[config.mk]
export PLATFORM = ihp-sg13g2
export DESIGN_NAME = i2c_byte_transfer
export DESIGN_NICKNAME = d
export VERILOG_FILES = /design/src/rtl/i2c_master_pkg.sv /design/src/rtl/i2c_bit_phase.sv /design/src/rtl/i2c_byte_transfer.sv
export SDC_FILE = /design/constraint.sdc
export NUM_CORES = 1
export LEC_CHECK = 0
export BUFFER_PORTS_ARGS = -buffer_cell sg13g2_buf_4
export CAP_MARGIN = 20
export CORE_UTILIZATION = 33
export DETAILED_ROUTE_END_ITERATION = 7
export GPL_TIMING_DRIVEN = 0
export PLACE_DENSITY = 0.5
export SYNTH_ARGS = -nofsm -noshare
export SYNTH_HDL_FRONTEND = slang
export SYNTH_SLANG_ARGS = --single-unit
[constraint.sdc]
create_clock -name clk -period 3.2 [get_ports clk]
set_input_delay 0.48 -clock clk [delete_from_list [all_inputs] [get_ports clk]]
set_output_delay 0.48 -clock clk [all_outputs]
set_load 0.01 [all_outputs]
[src/rtl/i2c_master_pkg.sv]
// Shared definitions for the I2C master byte engine: FSM state codes, bit-index
// width, default timing parameters and the SDA drive rule.
package i2c_master_pkg;

    localparam int BIT_IDX_W           = 4;
    localparam int DEF_QUARTER_CYCLES  = 125;
    localparam int DEF_STRETCH_TIMEOUT = 1000;

    localparam logic [BIT_IDX_W-1:0] IDX_MSB = 4'd8;
    localparam logic [BIT_IDX_W-1:0] IDX_ACK = 4'd0;

    localparam logic [2:0] S_IDLE   = 3'd0;
    localparam logic [2:0] S_SETUP  = 3'd1;
    localparam logic [2:0] S_RISE   = 3'd2;
    localparam logic [2:0] S_HIGH   = 3'd3;
    localparam logic [2:0] S_FALL   = 3'd4;
    localparam logic [2:0] S_FINISH = 3'd5;

    // 1 = pull SDA low. Data bits come from the MSB of the outgoing shifter;
    // on the ACK bit only a reader that wants to ACK drives the line.
    function automatic logic sda_drive(input logic rd, input logic ack_bit,
                                       input logic msb, input logic send_ack);
        if (ack_bit) return rd & send_ack;
        return ~rd & ~msb;
    endfunction

endpackage

[src/rtl/i2c_bit_phase.sv]
// Phase timer for the byte engine: counts clk cycles within the current SCL
// phase and counts cycles a slave holds SCL low after release.
module i2c_bit_phase
    import i2c_master_pkg::*;
#(
    parameter int  QUARTER_CYCLES  = DEF_QUARTER_CYCLES,
    parameter int  STRETCH_TIMEOUT = DEF_STRETCH_TIMEOUT,
    localparam int CNT_W           = $clog2(2 * QUARTER_CYCLES)
) (
    input  logic             clk,
    input  logic             reset,
    input  logic             restart,
    input  logic [CNT_W-1:0] phase_last,
    input  logic             stretch_en,
    input  logic             scl_in,
    output logic             phase_end,
    output logic             stretch_timeout
);

    localparam int               STR_W    = $clog2(STRETCH_TIMEOUT + 1);
    localparam logic [STR_W-1:0] STR_LAST = STR_W'(STRETCH_TIMEOUT - 1);

    logic [CNT_W-1:0] cnt_d, cnt_q;
    logic [STR_W-1:0] str_d, str_q;
    logic             stretching;

    assign stretching      = stretch_en && !scl_in;
    assign phase_end       = (cnt_q == phase_last);
    assign stretch_timeout = stretching && (str_q == STR_LAST);

    always_comb begin
        cnt_d = restart ? '0 : cnt_q + CNT_W'(1);
        str_d = stretching ? str_q + STR_W'(1) : '0;
    end

    always_ff @(posedge clk or posedge reset) begin
        if (reset) begin
            cnt_q <= '0;
            str_q <= '0;
        end else begin
            cnt_q <= cnt_d;
            str_q <= str_d;
        end
    end

endmodule

[src/rtl/i2c_byte_transfer.sv]
// I2C master byte engine: one byte per start pulse, write or read, with bounded
// clock-stretch tolerance. Define I2C_BYTE_ARB_LOST_EN for arbitration-loss detection.
module i2c_byte_transfer
    import i2c_master_pkg::*;
#(
    parameter int QUARTER_CYCLES  = DEF_QUARTER_CYCLES,
    parameter int STRETCH_TIMEOUT = DEF_STRETCH_TIMEOUT
) (
    input  logic       clk,
    input  logic       reset,
    input  logic       start,
    input  logic       read_mode,
    input  logic [7:0] tx_byte,
    input  logic       send_ack,
    input  logic       sda_in,
    input  logic       scl_in,
    output logic       sda_oe,
    output logic       scl_oe,
    output logic       busy,
    output logic       done,
    output logic [7:0] rx_byte,
    output logic       nack,
    output logic       timeout,
    output logic       arb_lost
);

    localparam int               CNT_W     = $clog2(2 * QUARTER_CYCLES);
    localparam logic [CNT_W-1:0] QTR_LAST  = CNT_W'(QUARTER_CYCLES - 1);
    // The RISE cycle that sees SCL high already counts as the first high cycle.
    localparam logic [CNT_W-1:0] HIGH_LAST = CNT_W'(2 * QUARTER_CYCLES - 2);

    logic [2:0]           state_d, state_q;
    logic [BIT_IDX_W-1:0] idx_d, idx_q;
    logic                 rd_d, rd_q;
    logic                 sack_d, sack_q;
    logic [7:0]           shift_d, shift_q;
    logic [7:0]           rx_d, rx_q;
    logic                 nack_d, nack_q;
    logic                 tmo_d, tmo_q;
    logic                 park_d, park_q;

    logic             accept;
    logic             arb_hit;
    logic             restart;
    logic [CNT_W-1:0] phase_last;
    logic             stretch_en;
    logic             phase_end;
    logic             stretch_timeout;
    logic             drive_bit;

    assign accept = (state_q == S_IDLE) && start;

    i2c_bit_phase #(
        .QUARTER_CYCLES (QUARTER_CYCLES),
        .STRETCH_TIMEOUT(STRETCH_TIMEOUT)
    ) u_phase (
        .clk            (clk),
        .reset          (reset),
        .restart        (restart),
        .phase_last     (phase_last),
        .stretch_en     (stretch_en),
        .scl_in         (scl_in),
        .phase_end      (phase_end),
        .stretch_timeout(stretch_timeout)
    );

`ifdef I2C_BYTE_ARB_LOST_EN
    logic arb_d, arb_q;

    // We released SDA for a '1' data bit but another master holds it low.
    assign arb_hit = (state_q == S_HIGH) && !rd_q && (idx_q != IDX_ACK)
                     && shift_q[7] && !sda_in;

    always_comb begin
        arb_d = arb_q;
        if (accept)       arb_d = 1'b0;
        else if (arb_hit) arb_d = 1'b1;
    end

    always_ff @(posedge clk or posedge reset) begin
        if (reset) arb_q <= 1'b0;
        else       arb_q <= arb_d;
    end

    assign arb_lost = arb_q;
`else
    assign arb_hit  = 1'b0;
    assign arb_lost = 1'b0;
`endif

    always_comb begin
        state_d    = state_q;
        idx_d      = idx_q;
        rd_d       = rd_q;
        sack_d     = sack_q;
        shift_d    = shift_q;
        rx_d       = rx_q;
        nack_d     = nack_q;
        tmo_d      = tmo_q;
        park_d     = park_q;
        restart    = 1'b0;
        phase_last = QTR_LAST;
        stretch_en = 1'b0;
        case (state_q)
            S_IDLE: begin
                if (accept) begin
                    rd_d    = read_mode;
                    sack_d  = send_ack;
                    shift_d = tx_byte;
                    rx_d    = '0;
                    nack_d  = 1'b0;
                    tmo_d   = 1'b0;
                    idx_d   = IDX_MSB;
                    restart = 1'b1;
                    state_d = S_SETUP;
                end
            end
            S_SETUP: begin
                if (phase_end) begin
                    restart = 1'b1;
                    state_d = S_RISE;
                end
            end
            S_RISE: begin
                stretch_en = 1'b1;
                if (scl_in) begin
                    restart = 1'b1;
                    state_d = S_HIGH;
                end else if (stretch_timeout) begin
                    tmo_d   = 1'b1;
                    park_d  = 1'b0;
                    state_d = S_FINISH;
                end
            end
            S_HIGH: begin
                phase_last = HIGH_LAST;
                if (arb_hit) begin
                    park_d  = 1'b0;
                    state_d = S_FINISH;
                end else if (phase_end) begin
                    if (idx_q == IDX_ACK) begin
                        if (!rd_q) nack_d = sda_in;
                    end else if (rd_q) begin
                        rx_d = {rx_q[6:0], sda_in};
                    end
                    restart = 1'b1;
                    state_d = S_FALL;
                end
            end
            S_FALL: begin
                if (phase_end) begin
                    restart = 1'b1;
                    if (idx_q == IDX_ACK) begin
                        park_d  = 1'b1;
                        state_d = S_FINISH;
                    end else begin
                        idx_d   = idx_q - BIT_IDX_W'(1);
                        shift_d = {shift_q[6:0], 1'b0};
                        state_d = S_SETUP;
                    end
                end
            end
            S_FINISH: state_d = S_IDLE;
            default:  state_d = S_IDLE;
        endcase
    end

    always_ff @(posedge clk or posedge reset) begin
        if (reset) begin
            state_q <= S_IDLE;
            idx_q   <= '0;
            rx_q    <= '0;
            nack_q  <= 1'b0;
            tmo_q   <= 1'b0;
            park_q  <= 1'b0;
        end else begin
            state_q <= state_d;
            idx_q   <= idx_d;
            rx_q    <= rx_d;
            nack_q  <= nack_d;
            tmo_q   <= tmo_d;
            park_q  <= park_d;
        end
    end

    // Transfer operands are only consumed after a start has loaded them.
    always_ff @(posedge clk) begin
        rd_q    <= rd_d;
        sack_q  <= sack_d;
        shift_q <= shift_d;
    end

    assign drive_bit = sda_drive(rd_q, idx_q == IDX_ACK, shift_q[7], sack_q);

    // Between bytes SCL stays pulled low unless the last byte ended abnormally.
    always_comb begin
        sda_oe = 1'b0;
        scl_oe = park_q;
        case (state_q)
            S_SETUP, S_FALL: begin
                scl_oe = 1'b1;
                sda_oe = drive_bit;
            end
            S_RISE, S_HIGH: begin
                scl_oe = 1'b0;
                sda_oe = drive_bit;
            end
            default: ;
        endcase
    end

    assign busy    = (state_q != S_IDLE) && (state_q != S_FINISH);
    assign done    = (state_q == S_FINISH);
    assign rx_byte = rx_q;
    assign nack    = nack_q;
    assign timeout = tmo_q;

endmodule

==> results.md, run 1 <==
- Dividing the final minimum period by the clock period gives 0.537.
- The type of the worst min-delay path is flop to flop.
- The hold violation total from the final report is 0.
- For this run, the total global-route usage over all layers was measured as 0.0461.
- The starting density of the core is 0.343.
- Summing all placed instances gives a cell area of 4800 sq um.
- For this block, the routed nets add up to 6840 microns of wire.
- Setup slack on the worst reg-to-reg path comes out at 1.57 ns.
- The total via count after detailed routing is 1693.
- The maximum number of pins on one net before global-route repair is 9.
- The number of DRC violations after detailed-routing iteration 0 is 96.
- The maximum buffer depth of the clock tree is 2.
- The weighted congestion at the end of routability-driven global placement is 0.479.
- In this run, post-CTS repair resized a total of 0 instances.
- The path type of the worst setup path is flop to primary output.
- The start point of the critical path is state_q[2].
- Synthesis handed over a netlist of 234 instances.
- With fillers left out, the area of the finished cells amounts to 4950 sq um.
- TritonCTS built the clock tree.
- Of the post-synthesis cell area, the dominant cell type holds 0.531.
- In the post-synthesis netlist, the biggest area contributors are sg13g2_dfrbpq_1, sg13g2_mux2_1, sg13g2_nor2_1, sg13g2_o21ai_1, sg13g2_xor2_1.
- The clock net in this run drives a total of 46 sinks.
- A synthesized cell averages 18.1 sq um.
- Once the clock tree was built, the setup fixing pass inserted 0 buffers.
- For this design, the CTS-stage hold fixing added 0 buffers.
- The net count reported at finish is 309.
- The launching element type of the critical path is a flop.
- The floorplan step defined a die boundary enclosing 22000 sq um.
- The proportion of synthesized chip area in sequential cells is 0.531.
- In the global route stage, Metal2 resource usage came out at 0.111.
- The sum of negative setup slack is 0 ns.
- The number of different library cells used by synthesis comes to 35.
- The most common cell in the netlist is sg13g2_dfrbpq_1.
- The via count of the first global-routing pass came to 1815.
- The global route total overflow is 0.
- The quantity of I/O buffers inserted on ports is 28.
- The worst pin sits at a relative slew slack of 0.841.
- After clock tree synthesis, the clock-pin slew on the worst setup and hold paths is 0.05 ns.
- In this run the core area contains 29 standard-cell rows.
- The average routed wire per standard cell is 23.3 microns.
- The floorplan die height is 148 microns.
- The first-pass iteration count of the detailed router is 4.
- The transition time at the pin with the least slew margin is 0.399 ns.
- In this run the clock root is driven by a sg13g2_buf_4.
- Setup repair after global routing left no endpoint under its margin.
- The analysis attributes to cell leakage a power of 484 nW.
- Derived from the worst setup path, the maximum achievable clock frequency is 582 MHz.
- The tap cell instance count is 0.
- The number of max-fanout violations in the final report was 0.
- Once routing completed, OpenROAD measured the worst setup slack at 1.48 ns.
- Data arrives at the worst endpoint at 1.24 ns.
- After filler insertion, the fill cell instance count of the layout stands at 780.
- The HPWL after detailed placement is 5110 microns.
- The H-tree generated during clock tree synthesis spans 3 levels.
- For this run, global-route usage on Metal4 was measured as 0.
- The number of antenna diodes is 0.
- The most heavily used metal layer in global routing is Metal2.
- Clock latency on the worst-skew pair, taken at its later pin, is 0.23 ns.
- The post-placement worst setup slack is 1.47 ns.
- The number of antenna violations at the first check in global routing was 0.
- The die extent in x is 148 microns.
- In this run the worst path has a maximum fanout of 8.
- The Metal3 usage in global routing is 0.0770.
- Using the TritonRoute via totals, the vias-per-cell ratio works out to 5.76.
- The wire length of the first global-routing pass is 11200 microns.
- Relative to the synthesized area, the layout overhead comes to 16.5%.
- For this run, design rule violations remaining after detail routing come to 0.
- The critical path data required time is 2.72 ns.
- The largest total area in the synthesized netlist belongs to sg13g2_dfrbpq_1.
- The core outline area is 12400 sq um.
- The endpoint of the most critical register-to-register path is shift_q[5].
- Counting the buffers created by CTS gives 9.
- The worst flop-to-flop path startpoint is state_q[0].
- The critical path ends at scl_oe.
- For this run, the number of Yosys warnings is 1.
- Setup violations remaining at the end of the flow were counted as 0.
- The share of post-route cells with drive strength above 1 is 0.156.
- Ranked by instance count, the synthesized netlist is headed by sg13g2_dfrbpq_1, sg13g2_nor2_1, sg13g2_mux2_1.
- Synthesis inferred 46 register bits.
- The worst setup path is captured at a primary output.
- For the worst flop-to-flop path, the logic depth is 9.
- Across the run, the number of max-cap violations was 0.
- The flow ran to the end, and the final reports show no timing, DRC or antenna violations.
- The number of max-slew violations in the final report is 0.
- The time the final worst path needs with I/O delays and setup is 1.72 ns.
- The detail route stage leaves a number of antenna-violating nets equal to 0.
- The mapped netlist covers 4250 sq um.
- The flip-flop cell with the highest count after synthesis is sg13g2_dfrbpq_1.
- The I/O pin count is 30.
- The worst supply voltage drop on vdd is 0.00556 V.
- The cell area power density is 342 nW/um^2.
- The largest clock skew in the final design is 0.00678 ns.
==> stage by stage <==
| step | util | hold WS [ns] | std cells | total power, mW |
|---|---|---|---|---|
| after floorplan | - | 0.273 | 243 | 1.33 |
| after global placement | 0.382 | 0.287 | 271 | 1.45 |
| after detailed placement | 0.389 | 0.290 | 283 | 1.47 |
| after CTS | 0.400 | 0.303 | 294 | 1.71 |
| after global routing | 0.400 | 0.327 | 294 | 1.79 |
| final | 0.400 | 0.301 | 294 | 1.69 |
==> routing by layer <==
metal,vias up,part of all wire,wire length (microns)
Metal1,936,-,-
Metal2,749,0.55,3750
Metal3,8,0.45,3060
Metal4,0,0.0051,35
Metal5,-,0,0
==> worst max-delay path, cell delays in order (launching register included) <==
cell and delay [ns]:
sg13g2_dfrbpq_1 0.24, sg13g2_buf_1 0.13, sg13g2_buf_1 0.18, sg13g2_nor2b_1 0.16, sg13g2_nor3_1 0.05, sg13g2_a21oi_1 0.11
sg13g2_buf_4 0.13
==> placed cells by master, fill, tap and decap left out, types with 2 or more instances in the layout <==
cell type        synthesis  routed
sg13g2_buf_1             8      20
sg13g2_nand2b_1          3       3
sg13g2_or2_1             2       2
sg13g2_and4_1            2       2
sg13g2_o21ai_1          15      15
sg13g2_nand3b_1          3       3
sg13g2_nand2_1          15      15
sg13g2_dfrbpq_1         46      46
sg13g2_mux2_1           23      23
sg13g2_a22oi_1           3       3
sg13g2_and2_1           13      13
sg13g2_tiehi             1      10
sg13g2_buf_4             0      37
sg13g2_inv_1             9      11
sg13g2_xnor2_1           7       7
sg13g2_or3_1             3       3
sg13g2_nand3_1          10      10
sg13g2_a21oi_1          12      12
sg13g2_nor3_2            2       2
sg13g2_nor3_1            4       4
sg13g2_nor2b_1           5       5
sg13g2_xor2_1            9       9
sg13g2_nor4_1            2       2
sg13g2_nor2_1           25      25
==> state kept, by name, indices dropped and copies added, names as in the netlist <==
register and count:
rx_byte 8, rd_q 1, nack 1, timeout 1
state_q 3, u_phase.str_q 10, sack_q 1, idx_q 4
u_phase.cnt_q 8, shift_q 8, park_q 1
==> power by group <==
part | total (mW) | switching [mW] | internal [mW]
combinational | 0.422 | 0.202 | 0.220
clock | 0.233 | 0.127 | 0.105
sequential | 1.03 | 0.0715 | 0.963
total | 1.69 | 0.401 | 1.29
==> worst min path at each step <==
stage / from / endpoint / slack, ns / cells past startpoint
after floorplan: park_q / park_q / 0.27 / 2
after global placement: park_q / park_q / 0.29 / 2
after detailed placement: park_q / park_q / 0.29 / 2
after CTS: park_q / park_q / 0.30 / 2
after global routing: shift_q[7] / shift_q[7] / 0.33 / 1
final: park_q / park_q / 0.30 / 2
==> final cells by class <==
cell class / count / area, sq um / area share
plain buffers: 10 / 90.7 / 0.0183
inverters: 9 / 49.0 / 0.00990
clock buffers: 9 / 131 / 0.0264
multi-input cells: 167 / 1840 / 0.372
repair buffers: 40 / 494 / 0.0998
tie cells: 11 / 79.8 / 0.0161
clock inverters: 2 / 10.9 / 0.00220
flip-flops and latches: 46 / 2250 / 0.456
==> logic make-up (layout without fill, tap and decap cells) <==
kind of cell,count (synthesis),count (layout),share of synthesized area
and+or+nand+nor,96,96,0.207
DFF,46,46,0.531
AOI/OAI and AO/OA,31,31,0.0684
muxes,24,24,0.103
buffers and inverters,19,70,0.0329
xor gates and xnor gates,16,16,0.0547
other,2,11,0.00342
(Power assumes the default switching activity.)
==> run 2: changes to the inputs <==
--- a/config.mk
+++ b/config.mk
@@ -5,6 +5,7 @@
 export SDC_FILE = /design/constraint.sdc
 export NUM_CORES = 1
 export LEC_CHECK = 0
+export ABC_AREA = 1
 export BUFFER_PORTS_ARGS = -buffer_cell sg13g2_buf_4
 export CAP_MARGIN = 20
 export CORE_UTILIZATION = 33
==> constraint.sdc (replaced) <==
create_clock -name clk -period 1.6 [get_ports clk]
set_input_delay 0.24 -clock clk [delete_from_list [all_inputs] [get_ports clk]]
set_output_delay 0.24 -clock clk [all_outputs]
set_load 0.01 [all_outputs]
==> run 2 against run 1 <==
Effect of this change:
- area after synthesis grew 1.2%
- combinational power grew 130%
- count of clock-buffer cells in the layout is the same
- register-to-register slack lost 1.4 ns
- clock power grew 99%
- cell area grew 1.1%
- hold slack lost 0.12 ns
- global-route usage grew 0.080 points
- first-iteration DRC count shrank 21%
- power grew 110%
==> results.md, run 2 <==
- The flow ran to the end, and the final reports show no timing, DRC or antenna violations.
- The leakage dissipation is 488 nW (+0.84%).
- The combinational group share of total power is 0.277 (+0.027).
- The total via count after detailed routing is 1808 (+6.8%).
- The internal reg-to-reg setup slack is 0.15 ns (-1.42 ns).
- The proportion of synthesized chip area in sequential cells is 0.524 (-0.00629).
- The maximum buffer depth of the clock tree came to 2 (unchanged).
- The cell area power density is 699 nW/um^2 (+100%).
- Ranked by total cell area, the synthesized netlist is headed by sg13g2_dfrbpq_1, sg13g2_nand2_1, sg13g2_nand2_2, sg13g2_nor2_1, sg13g2_mux2_1.
- The sum of negative setup slack was 0 ns (unchanged).
- The global route total overflow is 0 (unchanged).
- The final cycle utilization of the critical path is 0.910.
- By startpoint and endpoint, the worst setup path is classified as flop to primary output.
- The sequential share of power is 0.591 (-0.021).
- The remaining number of nets flagged by the antenna check after routing is 0 (unchanged).
- The maximum number of pins on one net before global-route repair is 9 (unchanged).
- The endpoint with the worst hold slack is rd_q.
- Traced cell by cell, the critical path runs through nor2_2 > nand2_1 > inv_2 > a21oi_1 > a221oi_1 > buf_4.
- The number of antenna violations at the first check in global routing is 0 (unchanged).
- The number of flip-flops under the largest register name is 10 (unchanged).
- The worst flop-to-flop path startpoint is state_q[0].
- Ranked by instance count, the synthesized netlist is headed by sg13g2_nand2_1, sg13g2_dfrbpq_1, sg13g2_nor2_1.
- The die outline area is 22200 sq um (+0.92%).
- The number of flip-flops and latches in the synthesized netlist is 46 (unchanged).
- The maximum fanout count along the critical path is 6 (-2).
- The arrival time at the worst endpoint is 1.22 ns (-0.02 ns).
- Setup repair after global routing left no endpoint under its margin.
- The cell sitting at the root of the clock tree is a sg13g2_buf_4.
- The endpoint class of the critical path is a primary output.
- The worst slew margin relative to its limit is 0.900 (+0.0593).
- The transition time at the pin with the least slew margin is 0.250 ns (-0.149 ns).
- The power dissipated by switching net loads was 0.911 mW (+130%).
- Based on the critical path, the design can be clocked at up to 687 MHz.
- The post-synthesis instance total is 273 (+17%).
- The die extent in x is 149 microns (+0.46%).
- The weighted congestion at the end of routability-driven global placement is 0.470 (-1.8%).
- The hold violation total from the final report is 0 (unchanged).
- The total of max-cap violations is 0 (unchanged).
- The share of post-route cells with drive strength above 1 is 0.231 (+0.0748).
- The endpoint of the most critical register-to-register path is rx_byte[0].
- The overall routed net length is 7010 microns (+2.4%).
- The number of vias per cell was 5.43 (-5.7%).
- The clock share of power is 0.133 (-0.005).
- The number of max-fanout violations in the final report is 0 (unchanged).
- The register name with the most flops is u_phase.str_q.
- The internal cell power is 2.58 mW (+100%).
- The tap cell instance count is 0 (unchanged).
- The starting density of the core was 0.345 (+0.00118).
- The number of antenna diodes is 0 (unchanged).
- The number of cell rows is 29 (unchanged).
- The number of remaining DRC errors is 0 (unchanged).
- The critical path's top delay family is compound AO/OA/AOI/OAI gates.
- The floorplan die height is 149 microns (+0.46%).
- The final cell utilization of the core is 0.401 (+0.000989).
- sg13g2_dfrbpq_1 takes more of the synthesized area than any other cell.
- The CTS tree is built.
- The most common cell after layout, fill and taps aside is sg13g2_nand2_1.
- The number of failing setup endpoints in the final timing report was 0 (unchanged).
- The worst hold path belongs to the class primary input to flop.
- The core outline area is 12500 sq um (+0.85%).
- The depth of the most critical reg-to-reg path came to 10 (+1).
- The I/O pin count is 30 (unchanged).
- The via count of the first global-routing pass was 1990 (+9.6%).
- The largest stage delay on the critical path is 0.24 ns (about the same).
- The launch point of the worst hold path is read_mode.
- The number of max-slew violations in the final report was 0 (unchanged).
- The critical path data required time is 1.36 ns (-1.36 ns).
- The cell type of the slowest stage on the worst timing path is sg13g2_dfrbpq_1.
- The first-pass iteration count of the detailed router was 4 (unchanged).
- The net count reported at finish is 348 (+13%).
- The post-placement cell count is 322 (+14%).
- The wire length of the first global-routing pass is 11600 microns (+3.2%).
- The synthesized cell area is 4300 sq um (+1.2%).
- The launching element type of the critical path is a flop.
- For this run, the leading register cell type out of synthesis is sg13g2_dfrbpq_1.
- The area growth from synthesis to layout is 16.4% (about the same).
- The mean post-synth cell area is 15.7 sq um (-13%).
- The unique cell type count in the Yosys netlist came to 30 (-14%).
- The cell depth of the worst min-delay path is 3 (+1).
- The area share of the leading cell type in the synthesized netlist is 0.524 (-0.00629).
- The overall power after layout is 3.50 mW (+110%).
- The clock transition at the registers of the reported paths is 0.05 ns (about the same).
- The top cell types in the final layout, fill and taps aside, are sg13g2_nand2_1, sg13g2_dfrbpq_1, sg13g2_buf_4.
- The number of sinks on the clock net was 46 (unchanged).
- The overall routing resource usage is 0.0469 (+0.000805).
- The number of DRC violations after detailed-routing iteration 0 is 76 (-21%).
- The synthesis warning total is 1 (unchanged).
- The quantity of I/O buffers inserted on ports is 28 (unchanged).
- The average routed wire per standard cell is 21.0 microns (-9.6%).
- The most common cell in the netlist is sg13g2_nand2_1.
- The switching power share of the total is 0.260 (+0.0230).
- The clock latency reported for the late side of the worst-skew pair was 0.23 ns (about the same).
- The total CTS buffers came to 9 (unchanged).
- The routed design could run at a clock period as short as 1.46 ns.
- The total buffers and inverters traversed by the critical path came to 2 (-1).
- The post-CTS setup buffer count is 0 (unchanged).
- The number of levels in the clock H-tree was 3 (unchanged).
- The placed wire-length estimate after detailed placement came to 5360 microns (+5.0%).
- The count of placed standard cells in the final layout, fillers left out was 333 (+13%).
- The worst supply voltage drop on vdd is 0.00759 V (+37%).
- The largest clock skew in the final design is 0.00496 ns (-0.00181 ns).
==> run 2: cell types whose count changed in the layout (fill, tap and decap cells not counted), sizes merged, moves of 5 or more <==
cell   change
a21oi      -5
and2      -10
inv        +9
mux2      -16
nand2     +72
nor2       +7
nor2b      +7
xor2       -8
==> run 2: tightest hold or removal path, delay by kind of cell <==
| family | cells | cell delay [ns] |
|---|---|---|
| buffers and inverters | 1 | 0.06 |
| AND/OR/NAND/NOR | 1 | 0.04 |
| AO/OA/AOI/OAI | 1 | 0.04 |
==> run 2: repair_timing <==
action | 4_1_cts | 5_1_grt
hold buffers | 0 | 0
endpoints found under the setup margin | 0 | 8
resized for setup | 0 | 2
==> run 2: worst max path at each step <==
stage	start	endpoint	slack, ns	depth (start not counted)
CTS	state_q[0]	shift_q[5]	0.09	12
detailed placement	state_q[0]	shift_q[5]	0.12	12
finish	state_q[0]	sda_oe	0.14	6
global placement	reset	u_phase.str_q[6]	0.14	2
global route	state_q[0]	sda_oe	0.02	6
floorplan	reset	idx_q[0]	0.53	1
==> run 2: cell families (layout without fill, tap and decap cells) <==
group                  after synthesis  in the layout  synth area share
AO/OA/AOI/OAI                       25             25            0.0557
multiplexers                         8              8            0.0338
XOR/XNOR                             6              6            0.0203
AND/OR/NAND/NOR                    160            160             0.315
flip-flops                          46             46             0.524
other                                2             11           0.00338
buffers and inverters               26             77            0.0477
==> run 2: layout make-up <==
cell class / instances / area [sq um]
clock buffers: 9 / 131
multi-input cells: 199 / 1820
flip-flops and latches: 46 / 2260
repair buffers: 40 / 495
plain buffers: 8 / 99.8
inverters: 18 / 105
fillers: 798 / 7470
tie cells: 11 / 79.8
clock inverters: 2 / 10.9
==> run 2: metal layers <==
| metal | wire (microns) | up-vias | global-route usage |
|---|---|---|---|
| Metal1 | - | 1011 | - |
| Metal2 | 3460 | 784 | 0.106 |
| Metal3 | 3480 | 10 | 0.0839 |
| Metal4 | 40 | 3 | 0 |
| Metal5 | 25 | - | 0 |
==> run 2: per-stage QoR <==
stage | hold slack (ns) | area (sq um) | setup WS (ns)
6_report | 0.183 | 5000 | 0.144
3_3_place_gp | 0.258 | 4770 | 0.140
2_1_floorplan | 0.246 | 4360 | 0.527
5_1_grt | 0.149 | 5000 | 0.0186
3_5_place_dp | 0.275 | 4860 | 0.119
4_1_cts | 0.164 | 5000 | 0.0914
==> run 2: power groups by stage <==
stage | Clock (mW) | Combinational, mW | Sequential (mW)
floorplan | 0 | 0.700 | 2.06
global placement | 0 | 0.956 | 2.09
detailed placement | 0 | 0.981 | 2.09
CTS | 0.488 | 0.987 | 2.07
global route | 0.531 | 1.09 | 2.09
finish | 0.463 | 0.967 | 2.07
==> run 3: changes to the inputs <==
--- a/config.mk
+++ b/config.mk
@@ -12,6 +12,7 @@
 export DETAILED_ROUTE_END_ITERATION = 7
 export GPL_TIMING_DRIVEN = 0
 export PLACE_DENSITY = 0.5
+export REMOVE_ABC_BUFFERS = 1
 export SYNTH_ARGS = -nofsm -noshare
 export SYNTH_HDL_FRONTEND = slang
 export SYNTH_SLANG_ARGS = --single-unit
==> run 3 against run 2 <==
Effect of this change:
- routed wire length increased by 4.0%
- clock power grew 2%
- die area did not move
- largest power group unchanged
- hold slack worse by 0.0022 ns
- cell area increased by 0.62%
- core utilization grew 0.25 points
==> results.md, run 3 (synthesis gave the netlist of run 2 again) <==
- The final cycle utilization of the critical path was 0.914 (+0.00383).
- The weighted congestion at the end of routability-driven global placement came to 0.464 (-1.3%).
- The area growth from synthesis to layout is 17.1%.
- The number of antenna diodes is 0 (unchanged).
- The total CTS buffers came to 9 (unchanged).
- The total via count after detailed routing came to 1789 (-1.1%).
- The path type of the worst setup path is flop to primary output.
- The startpoint identified for the worst register-to-register timing path is state_q[1].
- The placed wire-length estimate after detailed placement came to 5510 microns (+2.7%).
- The sum of routed wire segments on Metal2 is 3920 microns (+13%).
- The largest clock skew in the final design was 0.00362 ns (-0.00134 ns).
- The arrival time at the worst endpoint came to 1.22 ns (about the same).
- The transition time at the pin with the least slew margin is 0.341 ns (+0.0913 ns).
- The Metal3 wirelength from detailed routing is 3320 microns (-4.6%).
- The floorplan die height was 149 microns (unchanged).
- The maximum fanout count along the critical path is 8 (+2).
- The number of levels in the clock H-tree is 3 (unchanged).
- The share of post-route cells with drive strength above 1 is 0.238 (+0.00686).
- The starting density of the core was 0.345 (unchanged).
- The overall routed net length is 7290 microns (+4.0%).
- The die outline area is 22200 sq um (unchanged).
- The maximum number of pins on one net before global-route repair came to 9 (unchanged).
- The critical path starts at state_q[1].
- The global route total overflow is 0 (unchanged).
- The cell area power density is 700 nW/um^2 (+0.17%).
- The wire length of the first global-routing pass came to 11700 microns (+0.99%).
- The number of max-slew violations in the final report is 0 (unchanged).
- The core outline area is 12500 sq um (unchanged).
- The internal reg-to-reg setup slack is 0.20 ns (+0.05 ns).
- The worst setup path is captured at a primary output.
- Leaving out fill and tap cells, the most frequent cell in the layout is sg13g2_nand2_1.
- The final cell utilization of the core is 0.403 (+0.00247).
- The post-placement cell count was 319 (-0.93%).
- The worst supply voltage drop on vdd is 0.00821 V (+8.2%).
- The maximum buffer depth of the clock tree came to 2 (unchanged).
- Setup repair after global routing left no endpoint under its margin.
- The number of DRC violations after detailed-routing iteration 0 is 80 (+5.3%).
- The number of cell rows is 29 (unchanged).
- The number of sinks on the clock net was 46 (unchanged).
- The net count reported at finish is 351 (+0.86%).
- The leakage dissipation was 482 nW (-1.4%).
- Leaving out fill and tap cells, the most frequent cells in the layout are sg13g2_nand2_1, sg13g2_dfrbpq_1, sg13g2_buf_4.
- The tap cell instance count was 0 (unchanged).
- The number of max-fanout violations in the final report is 0 (unchanged).
- The maximum clock frequency came to 684 MHz (-0.42%).
- The total of max-cap violations is 0 (unchanged).
- The number of flip-flops under the largest register name is 10 (unchanged).
- The cts-stage hold buffer count is 0 (unchanged).
- The overall power after layout is 3.52 mW (+0.78%).
- The type of the worst min-delay path is primary input to flop.
- The count of placed standard cells in the final layout, fillers left out is 336 (+0.90%).
- The overall routing resource usage is 0.0478 (+0.000907).
- The routed length on Metal4 is 48 microns (+20%).
- The quantity of I/O buffers inserted on ports is 28 (unchanged).
- The highest routing layer actually used is Metal4.
- The root buffer cell chosen for the clock tree is sg13g2_buf_4.
- The worst slew margin relative to its limit is 0.864 (-0.0364).
- The remaining number of nets flagged by the antenna check after routing came to 0 (unchanged).
- The time the final worst path needs with I/O delays and setup is 1.46 ns (+0.00612 ns).
- TritonCTS built the clock tree.
- The clock latency reported for the late side of the worst-skew pair came to 0.23 ns (about the same).
- The clock transition at the registers of the reported paths was 0.05 ns (about the same).
- The number of failing setup endpoints in the final timing report was 0 (unchanged).
- The number of remaining DRC errors came to 0 (unchanged).
- The via count of the first global-routing pass is 1905 (-4.3%).
- The launching element type of the critical path is a flop.
- The first-pass iteration count of the detailed router is 4 (unchanged).
- The die extent in x came to 149 microns (unchanged).
- The run finished with clean final reports.
- The average routed wire per standard cell is 21.7 microns (+3.1%).
- The hold violation total from the final report is 0 (unchanged).
- The number of filler cells placed in the layout is 818 (+2.5%).
- The number of vias per cell was 5.32 (-1.9%).
- The critical path data required time was 1.36 ns (about the same).
- The I/O pin count is 30 (unchanged).
- The number of antenna violations at the first check in global routing came to 0 (unchanged).
- The launch point of the worst hold path is read_mode.
- The register with the most flip-flops in the final layout is u_phase.str_q.
## run 3: final timing paths
kind,cells after the start,endpoint
setup / recovery,8,sda_oe
hold / removal,3,rd_q
setup reg to reg,10,rx_byte[1]
hold reg to reg,1,u_phase.cnt_q[0]
max in group asynchronous,4,rx_byte[1]
min in group asynchronous,3,u_phase.str_q[7]
## run 3: through the flow
stage	TNS (ns)	cell area [sq um]	hold WS [ns]	worst slack, ns
floorplan	0	4260	0.246	0.332
global placement	-0.895	4670	0.260	-0.102
detailed placement	-1.47	4790	0.260	-0.175
CTS	0	4960	0.166	0.00435
global route	0	5030	0.162	0.00147
finish	0	5030	0.181	0.138
## run 3: power by group
part / internal, mW / switching [mW] / total (mW)
Combinational: 0.429 / 0.559 / 0.988
Clock: 0.211 / 0.262 / 0.473
Sequential: 1.93 / 0.129 / 2.06
## run 3: critical path, stage by stage (launching register included)
cell and delay (ns):
sg13g2_dfrbpq_2 0.22, sg13g2_nor2_2 0.08, sg13g2_nand2_2 0.06, sg13g2_buf_8 0.09, sg13g2_buf_8 0.09, sg13g2_inv_4 0.05
sg13g2_a21oi_2 0.04, sg13g2_a221oi_1 0.20, sg13g2_buf_4 0.15
## run 3: final cells by class
class | count | area, sq um | area share
Sequential cell | 46 | 2260 | 0.449
Inverter | 18 | 109 | 0.0216
Clock inverter | 2 | 10.9 | 0.00216
Timing Repair Buffer | 51 | 611 | 0.122
Multi-Input combinational cell | 199 | 1830 | 0.364
Clock buffer | 9 | 131 | 0.0260
Tie cell | 11 | 79.8 | 0.0159
## run 3: timing repair
| item | in CTS | in global routing |
|---|---|---|
| setup buffers | 0 | 6 |
| endpoints found under the hold margin | 0 | 0 |
| pin swaps | 1 | 2 |
| setup endpoints to repair | 14 | 10 |
| gates resized for setup | 7 | 7 |
## run 3: metal layers
layer / vias to the layer above / global-route usage
Metal1: 1018 / -
Metal2: 754 / 0.118
Metal3: 17 / 0.0776
Metal4: 0 / 0
Metal5: - / 0
